==> src/rtl/decode_pipe_if.sv <==
// Fetch->decode and decode->execute handshake bundle for decode_pipe.
interface decode_pipe_if #(
  parameter int unsigned XLEN = 32,
  parameter int unsigned RAW  = 5
);
  // fetch -> decode
  logic            in_valid;
  logic            in_ready;
  logic [31:0]     in_instr;
  logic [XLEN-1:0] in_pc;
  // decode -> execute
  logic            out_valid;
  logic            out_ready;
  logic [XLEN-1:0] out_pc;
  logic [XLEN-1:0] out_rs1_data;
  logic [XLEN-1:0] out_rs2_data;
  logic [XLEN-1:0] out_imm;
  logic [RAW-1:0]  out_rd;
  logic [2:0]      out_fun3;
  logic            out_load;
  logic            out_store;
  logic            out_jump;
  logic            out_branch;
  logic            out_taken;
  logic            out_wr;

  // Pipeline neighbours: fetch drives the request, execute drives out_ready.
  modport master (
    output in_valid, in_instr, in_pc, out_ready,
    input  in_ready, out_valid, out_pc, out_rs1_data, out_rs2_data, out_imm,
           out_rd, out_fun3, out_load, out_store, out_jump, out_branch,
           out_taken, out_wr
  );

  // Decode stage view.
  modport slave (
    input  in_valid, in_instr, in_pc, out_ready,
    output in_ready, out_valid, out_pc, out_rs1_data, out_rs2_data, out_imm,
           out_rd, out_fun3, out_load, out_store, out_jump, out_branch,
           out_taken, out_wr
  );
endinterface

==> src/rtl/decode_pipe.sv <==
// RV32I decode stage: regfile read with forwarding, immediate generation,
// branch resolution, load-use stall and a single ID/EX output register.
module decode_pipe #(
  parameter int unsigned XLEN   = 32,
  parameter int unsigned NREG   = 32,
  parameter int unsigned RAW    = $clog2(NREG),
  parameter int unsigned FWD_EN = 1
) (
  input  logic            clk,
  input  logic            rst,
  decode_pipe_if.slave    bus,
  input  logic            wb_en,
  input  logic [RAW-1:0]  wb_rd,
  input  logic [XLEN-1:0] wb_data,
  input  logic            ex_wr,
  input  logic [RAW-1:0]  ex_rd,
  input  logic [XLEN-1:0] ex_data,
  input  logic            ex_is_load,
  input  logic            flush
);

  localparam logic [6:0] OPC_LUI    = 7'b0110111;
  localparam logic [6:0] OPC_AUIPC  = 7'b0010111;
  localparam logic [6:0] OPC_JAL    = 7'b1101111;
  localparam logic [6:0] OPC_JALR   = 7'b1100111;
  localparam logic [6:0] OPC_BRANCH = 7'b1100011;
  localparam logic [6:0] OPC_LOAD   = 7'b0000011;
  localparam logic [6:0] OPC_STORE  = 7'b0100011;
  localparam logic [6:0] OPC_OPIMM  = 7'b0010011;
  localparam logic [6:0] OPC_OP     = 7'b0110011;

  typedef struct packed {
    logic [XLEN-1:0] pc;
    logic [XLEN-1:0] rs1_data;
    logic [XLEN-1:0] rs2_data;
    logic [XLEN-1:0] imm;
    logic [RAW-1:0]  rd;
    logic [2:0]      fun3;
    logic            load;
    logic            store;
    logic            jump;
    logic            branch;
    logic            taken;
    logic            wr;
  } out_t;

  logic [XLEN-1:0] rf_q [NREG];
  logic [XLEN-1:0] rf_d [NREG];
  out_t            out_q, out_d, dec;
  logic            valid_q, valid_d;

  logic [31:0]     instr;
  logic [6:0]      opcode;
  logic [2:0]      fun3;
  logic [RAW-1:0]  rs1, rs2, rd;
  logic [XLEN-1:0] rs1_val, rs2_val;
  logic [XLEN-1:0] imm_i, imm_s, imm_b, imm_j, imm_u;
  logic            use_rs1, use_rs2;
  logic            ex_fwd_ok;
  logic            stall;
  logic            accept;

  assign instr  = bus.in_instr;
  assign opcode = instr[6:0];
  assign fun3   = instr[14:12];
  assign rd     = RAW'(instr[11:7]);
  assign rs1    = RAW'(instr[19:15]);
  assign rs2    = RAW'(instr[24:20]);

  assign imm_i = XLEN'($signed(instr[31:20]));
  assign imm_s = XLEN'($signed({instr[31:25], instr[11:7]}));
  assign imm_b = XLEN'($signed({instr[31], instr[7], instr[30:25], instr[11:8], 1'b0}));
  assign imm_j = XLEN'($signed({instr[31], instr[19:12], instr[20], instr[30:21], 1'b0}));
  assign imm_u = XLEN'($signed({instr[31:12], 12'b0}));

  assign ex_fwd_ok = (FWD_EN != 0) && ex_wr && !ex_is_load;

  // Operand select: x0, then EX forward, then WB bypass, then regfile.
  always_comb begin
    rs1_val = rf_q[rs1];
    rs2_val = rf_q[rs2];
    if (wb_en && (wb_rd == rs1)) rs1_val = wb_data;
    if (wb_en && (wb_rd == rs2)) rs2_val = wb_data;
    if (ex_fwd_ok && (ex_rd == rs1)) rs1_val = ex_data;
    if (ex_fwd_ok && (ex_rd == rs2)) rs2_val = ex_data;
    if (rs1 == '0) rs1_val = '0;
    if (rs2 == '0) rs2_val = '0;
  end

  // Opcode decode, immediate select and branch resolution.
  always_comb begin
    dec          = '0;
    dec.pc       = bus.in_pc;
    dec.rs1_data = rs1_val;
    dec.rs2_data = rs2_val;
    dec.rd       = rd;
    dec.fun3     = fun3;
    use_rs1      = 1'b0;
    use_rs2      = 1'b0;
    case (opcode)
      OPC_OP: begin
        use_rs1 = 1'b1;
        use_rs2 = 1'b1;
        dec.wr  = (rd != '0);
      end
      OPC_OPIMM: begin
        use_rs1 = 1'b1;
        dec.imm = imm_i;
        dec.wr  = (rd != '0);
      end
      OPC_LOAD: begin
        use_rs1  = 1'b1;
        dec.imm  = imm_i;
        dec.load = 1'b1;
        dec.wr   = (rd != '0);
      end
      OPC_STORE: begin
        use_rs1   = 1'b1;
        use_rs2   = 1'b1;
        dec.imm   = imm_s;
        dec.store = 1'b1;
      end
      OPC_BRANCH: begin
        use_rs1    = 1'b1;
        use_rs2    = 1'b1;
        dec.imm    = imm_b;
        dec.branch = 1'b1;
        case (fun3)
          3'b000:  dec.taken = (rs1_val == rs2_val);
          3'b001:  dec.taken = (rs1_val != rs2_val);
          3'b100:  dec.taken = ($signed(rs1_val) <  $signed(rs2_val));
          3'b101:  dec.taken = ($signed(rs1_val) >= $signed(rs2_val));
          3'b110:  dec.taken = (rs1_val <  rs2_val);
          3'b111:  dec.taken = (rs1_val >= rs2_val);
          default: dec.taken = 1'b0;
        endcase
      end
      OPC_JAL: begin
        dec.imm  = imm_j;
        dec.jump = 1'b1;
        dec.wr   = (rd != '0);
      end
      OPC_JALR: begin
        use_rs1  = 1'b1;
        dec.imm  = imm_i;
        dec.jump = 1'b1;
        dec.wr   = (rd != '0);
      end
      OPC_LUI, OPC_AUIPC: begin
        dec.imm = imm_u;
        dec.wr  = (rd != '0);
      end
      default: ;
    endcase
  end

  // Load-use hazard: the loaded value is not available for forwarding yet.
  assign stall = bus.in_valid && ex_wr && ex_is_load && (ex_rd != '0) &&
                 ((use_rs1 && (ex_rd == rs1)) || (use_rs2 && (ex_rd == rs2)));

  assign bus.in_ready = !rst && !flush && !stall && (!valid_q || bus.out_ready);
  assign accept       = bus.in_valid && bus.in_ready;

  // Output register next state: flush kills, accept loads, drain clears valid.
  always_comb begin
    valid_d = valid_q;
    out_d   = out_q;
    if (flush) begin
      valid_d = 1'b0;
    end else if (accept) begin
      valid_d = 1'b1;
      out_d   = dec;
    end else if (bus.out_ready) begin
      valid_d = 1'b0;
    end
  end

  // Regfile write; x0 is never written.
  always_comb begin
    rf_d = rf_q;
    if (wb_en && (wb_rd != '0)) rf_d[wb_rd] = wb_data;
  end

  // State update with synchronous reset.
  always_ff @(posedge clk) begin
    if (rst) begin
      valid_q <= 1'b0;
      out_q   <= '0;
      rf_q    <= '{default: '0};
    end else begin
      valid_q <= valid_d;
      out_q   <= out_d;
      rf_q    <= rf_d;
    end
  end

  assign bus.out_valid    = valid_q;
  assign bus.out_pc       = out_q.pc;
  assign bus.out_rs1_data = out_q.rs1_data;
  assign bus.out_rs2_data = out_q.rs2_data;
  assign bus.out_imm      = out_q.imm;
  assign bus.out_rd       = out_q.rd;
  assign bus.out_fun3     = out_q.fun3;
  assign bus.out_load     = out_q.load;
  assign bus.out_store    = out_q.store;
  assign bus.out_jump     = out_q.jump;
  assign bus.out_branch   = out_q.branch;
  assign bus.out_taken    = out_q.taken;
  assign bus.out_wr       = out_q.wr;

endmodule
==> src/flat_wrapper.sv <==
// flat-port wrapper written by rule: the top's interface ports become plain ports
module decode_pipe_flat 
#(
  parameter int unsigned XLEN   = 32,
  parameter int unsigned NREG   = 32,
  parameter int unsigned RAW    = $clog2(NREG),
  parameter int unsigned FWD_EN = 1
)
  (clk, rst, wb_en, wb_rd, wb_data, ex_wr, ex_rd, ex_data, ex_is_load, flush, bus_in_valid, bus_in_instr, bus_in_pc, bus_out_ready, bus_in_ready, bus_out_valid, bus_out_pc, bus_out_rs1_data, bus_out_rs2_data, bus_out_imm, bus_out_rd, bus_out_fun3, bus_out_load, bus_out_store, bus_out_jump, bus_out_branch, bus_out_taken, bus_out_wr);
  decode_pipe_if #(.XLEN(XLEN), .RAW(RAW)) bus_i ();
  input  logic clk;
  input  logic rst;
  input  logic wb_en;
  input  logic [RAW-1:0] wb_rd;
  input  logic [XLEN-1:0] wb_data;
  input  logic ex_wr;
  input  logic [RAW-1:0] ex_rd;
  input  logic [XLEN-1:0] ex_data;
  input  logic ex_is_load;
  input  logic flush;
  input wire logic [$bits(bus_i.in_valid)-1:0] bus_in_valid;
  input wire logic [$bits(bus_i.in_instr)-1:0] bus_in_instr;
  input wire logic [$bits(bus_i.in_pc)-1:0] bus_in_pc;
  input wire logic [$bits(bus_i.out_ready)-1:0] bus_out_ready;
  output wire logic [$bits(bus_i.in_ready)-1:0] bus_in_ready;
  output wire logic [$bits(bus_i.out_valid)-1:0] bus_out_valid;
  output wire logic [$bits(bus_i.out_pc)-1:0] bus_out_pc;
  output wire logic [$bits(bus_i.out_rs1_data)-1:0] bus_out_rs1_data;
  output wire logic [$bits(bus_i.out_rs2_data)-1:0] bus_out_rs2_data;
  output wire logic [$bits(bus_i.out_imm)-1:0] bus_out_imm;
  output wire logic [$bits(bus_i.out_rd)-1:0] bus_out_rd;
  output wire logic [$bits(bus_i.out_fun3)-1:0] bus_out_fun3;
  output wire logic [$bits(bus_i.out_load)-1:0] bus_out_load;
  output wire logic [$bits(bus_i.out_store)-1:0] bus_out_store;
  output wire logic [$bits(bus_i.out_jump)-1:0] bus_out_jump;
  output wire logic [$bits(bus_i.out_branch)-1:0] bus_out_branch;
  output wire logic [$bits(bus_i.out_taken)-1:0] bus_out_taken;
  output wire logic [$bits(bus_i.out_wr)-1:0] bus_out_wr;
  assign bus_i.in_valid = bus_in_valid;
  assign bus_i.in_instr = bus_in_instr;
  assign bus_i.in_pc = bus_in_pc;
  assign bus_i.out_ready = bus_out_ready;
  assign bus_in_ready = bus_i.in_ready;
  assign bus_out_valid = bus_i.out_valid;
  assign bus_out_pc = bus_i.out_pc;
  assign bus_out_rs1_data = bus_i.out_rs1_data;
  assign bus_out_rs2_data = bus_i.out_rs2_data;
  assign bus_out_imm = bus_i.out_imm;
  assign bus_out_rd = bus_i.out_rd;
  assign bus_out_fun3 = bus_i.out_fun3;
  assign bus_out_load = bus_i.out_load;
  assign bus_out_store = bus_i.out_store;
  assign bus_out_jump = bus_i.out_jump;
  assign bus_out_branch = bus_i.out_branch;
  assign bus_out_taken = bus_i.out_taken;
  assign bus_out_wr = bus_i.out_wr;
  decode_pipe #(.XLEN(XLEN), .NREG(NREG), .RAW(RAW), .FWD_EN(FWD_EN)) u_core (.clk(clk), .rst(rst), .bus(bus_i), .wb_en(wb_en), .wb_rd(wb_rd), .wb_data(wb_data), .ex_wr(ex_wr), .ex_rd(ex_rd), .ex_data(ex_data), .ex_is_load(ex_is_load), .flush(flush));
endmodule
==> config.mk <==
export PLATFORM = asap7
export DESIGN_NAME = decode_pipe_flat
export DESIGN_NICKNAME = d
export VERILOG_FILES = /design/src/rtl/decode_pipe_if.sv /design/src/rtl/decode_pipe.sv /design/src/flat_wrapper.sv
export SDC_FILE = /design/constraint.sdc
export NUM_CORES = 2
export LEC_CHECK = 0
export BUFFER_PORTS_ARGS = -buffer_cell BUFx2_ASAP7_75t_R
export CORE_UTILIZATION = 50
export CORNER = TC
export CTS_CLUSTER_SIZE = 8
export DETAILED_ROUTE_END_ITERATION = 10
export GPL_ROUTABILITY_DRIVEN = 0
export PLACE_DENSITY = 0.71
export SLEW_MARGIN = 20
export SYNTH_ARGS = -nofsm -noshare
export SYNTH_HDL_FRONTEND = slang
export SYNTH_SLANG_ARGS = --single-unit
==> constraint.sdc <==
# times in ps, capacitances in fF
create_clock -name clk -period 620 [get_ports clk]
set_input_delay 62 -clock clk [delete_from_list [all_inputs] [get_ports clk]]
set_output_delay 62 -clock clk [all_outputs]
set_load 2 [all_outputs]
==> impl_results.md <==
- Status: completed
- Row cnt: 165
- GR Util All Layers: 0.177
- Root Buffer Master: BUFx16f
- Die H: 46.7 um
- Post-synthesis sequential area ratio: 0.331
- CTS tree: done
- Core footprint: 1990 um^2
- Worst skew pair latency: 117 ps
- Vias per cell: 9.88
- Clock slew at reported path FFs: 11 ps
- Max clock buf depth: 3
- Dpl ws: 0.358 ps
- Mapped Avg Cell Area: 0.122 um^2
- DPL Wire Length: 21300 um
- Fin crit period: 559 ps
- Post-synth top flop: DFFHQNx1
- Most common cell after layout, fill and taps aside: OA211x2
- Vias in the first global route: 70.5k
- DR vias: 86.8k
- TritonCTS Buffers: 159
- Hold Crit Class: in2reg
- # clock sinks: 1135
- Crit. End Element: flip-flop
- DRT iter0 DRCs: 2864
- Post-CTS Setup Repair Bufs: 0
- Async SR Flop Fraction: 0
- Antenna Nets Post-Route: 0
- Layout cell share with drive strength beyond 1: 0.432
- RSZ-0062 raised after global routing: false
- Max rail drop VDD: 4080 uV
- Ant diodes: 0
- Initial Util: 0.503
- Final Max Tran Viols: 0
- Max_cap viols: 0
- LEAKAGE: 1.09 uW
- Final Cycle Share: 0.901
- Yosys warning count: 1
- Worst EP arrival: 661 ps
- Die width: 46.7 um
- Most frequent cells in the layout: OA211x2 (1828), NAND2x1 (1714), DFFHQNx1 (1135), INVx1 (670), AO21x1 (497)
- Cell-internal power: 5360 uW
- H-tree depth: 4
- DRC Markers: 0
- Post-CTS sizing: 0
- Post-Route WL: 34000 um
- Pwr Density: 6320 nW/um^2
- Net Sw Power: 1600 uW
- Syn Inst Count: 8215
- Critical Path Fanout Max: 69
- Final nets: 8502
- Die area: 2190 um^2
- WL/cell: 3.87 um
- Max Fclk: 1790 MHz
- Worst Skew: 10.8 ps
- Switching Fraction: 0.229
- Syn-to-layout area delta: 10.0%
- Reg power frac: 0.327
- First-pass GRT wire length: 47000 um
- CP Data Required Time: 723 ps
- Fin worst setup slack: 61.4 ps
- Post-Syn Area: 1000 um^2
- Final setup vio count: 0
- Worst slew margin: 0.201
- WS Path Type: in2reg
- Combinational share of power: 0.144
- Largest net degree at the start of global routing: 128
- Slew at the pin closest to its max-slew limit: 256 ps
- IO Count: 290
- Grt ovf: 0
- Number of synthesized register bits: 1135
- Port bufs: 289
- Syn Nets: 8361
- Final count of hold timing violations: 0
- Hold buffer count at CTS: 140
- Hold_ws: 19.9 ps
- Count of cell types in the netlist: 48
- Clock Power Share: 0.529
- Launching element type of the critical path: input port
- Pre-antenna DRT Iters: 6
-- registers in the layout, summed over array words and instances, names as in the netlist --
name / cells
u_core.bus.out_imm: 32
u_core.bus.out_load: 1
u_core.rf_q: 992
u_core.bus.out_branch: 1
u_core.bus.out_rd: 5
u_core.bus.out_pc: 32
u_core.bus.out_rs1_data: 32
u_core.bus.out_rs2_data: 32
u_core.bus.out_fun3: 3
u_core.bus.out_wr: 1
u_core.bus.out_store: 1
u_core.bus.out_taken: 1
u_core.bus.out_jump: 1
u_core.bus.out_valid: 1
-- cell usage after synthesis (49+ instances only) --
master	n	area, um^2
OA211x2	1828	213
NAND2x1	1714	150
DFFHQNx1	1135	331
BUFx2	811	59.1
INVx1	675	29.5
AO21x1	497	43.5
OA21x2	279	28.5
AND2x2	180	15.7
OR3x1	174	15.2
AO221x1	119	17.4
BUFx3	87	7.61
OR4x1	77	7.86
OR2x2	76	6.65
AND3x1	56	4.90
NOR2x1	54	4.72
AO32x1	52	6.07
AOI21x1	49	5.72
-- cell type report --
cell class	count	area, um^2
Fill cell	9423	890
Multi-Input combinational cell	5476	570
Sequential cell	1135	331
Timing Repair Buffer	905	83.7
Clock buffer	166	72.1
Inverter	679	30.0
Tap cell	413	12.0
Clock inverter	9	2.83
-- power by group through the flow --
stage | Combinational, uW | Sequential (uW) | Clock, uW
2_1_floorplan | 728 | 2330 | 0
3_3_place_gp | 951 | 2330 | 0
3_5_place_dp | 955 | 2330 | 0
4_1_cts | 973 | 2280 | 3670
5_1_grt | 1020 | 2280 | 3750
6_report | 999 | 2280 | 3680
-- per-stage QoR --
stage	power [uW]	setup TNS (ps)	instance area, um^2	instances	util
6_report	6960	0	1100	8783	0.553
5_1_grt	7050	0	1100	8783	0.553
4_1_cts	6920	0	1100	8783	0.553
3_5_place_dp	3280	0	1020	8468	0.510
3_3_place_gp	3280	-0.568	1020	8468	0.510
2_1_floorplan	3050	0	1000	8215	-
-- critical path: stages --
cell      delay [ps]
BUFx8             25
BUFx10            41
OA211x2           73
OR3x1             30
AO33x2            45
OR4x1             52
AND3x1            29
BUFx3             25
AO22x1            26
AO221x1           37
AOI211x1          20
OA21x2            25
OA21x2            24
NOR3x1            15
OA21x2            25
OR3x1             28
-- metal layers --
metal	part of all wire	wire length, um	up-vias	global-route usage
M1	-	-	29306	-
M2	0.31	10500	47391	0.403
M3	0.46	15600	9301	0.343
M4	0.20	6850	780	0.0862
M5	0.029	985	22	0.0353
M6	0.00082	28	0	0.000899
M7	0	0	-	0
-- final timing paths --
kind                                from  slack [ps]  cells past startpoint                     endpoint
max                     bus_in_instr[20]          61                     16         u_core.bus.out_taken
min                      bus_in_instr[8]          20                      4         u_core.bus.out_rd[1]
max reg2reg             u_core.rf_q[524]          97                     14         u_core.bus.out_taken
min reg2reg  u_core.bus.out_rs2_data[14]          60                      1  u_core.bus.out_rs2_data[14]
-- kinds of logic after synthesis --
kind of cell / Yosys count / synth area share
compound gates: 3033 / 0.349
fa+ha+maj: 14 / 0.00183
simple gates: 2378 / 0.211
flops: 1135 / 0.331
buf+inv: 1604 / 0.100
xor+xnor: 51 / 0.00818
No activity file was read; power rests on OpenSTA's default activity.
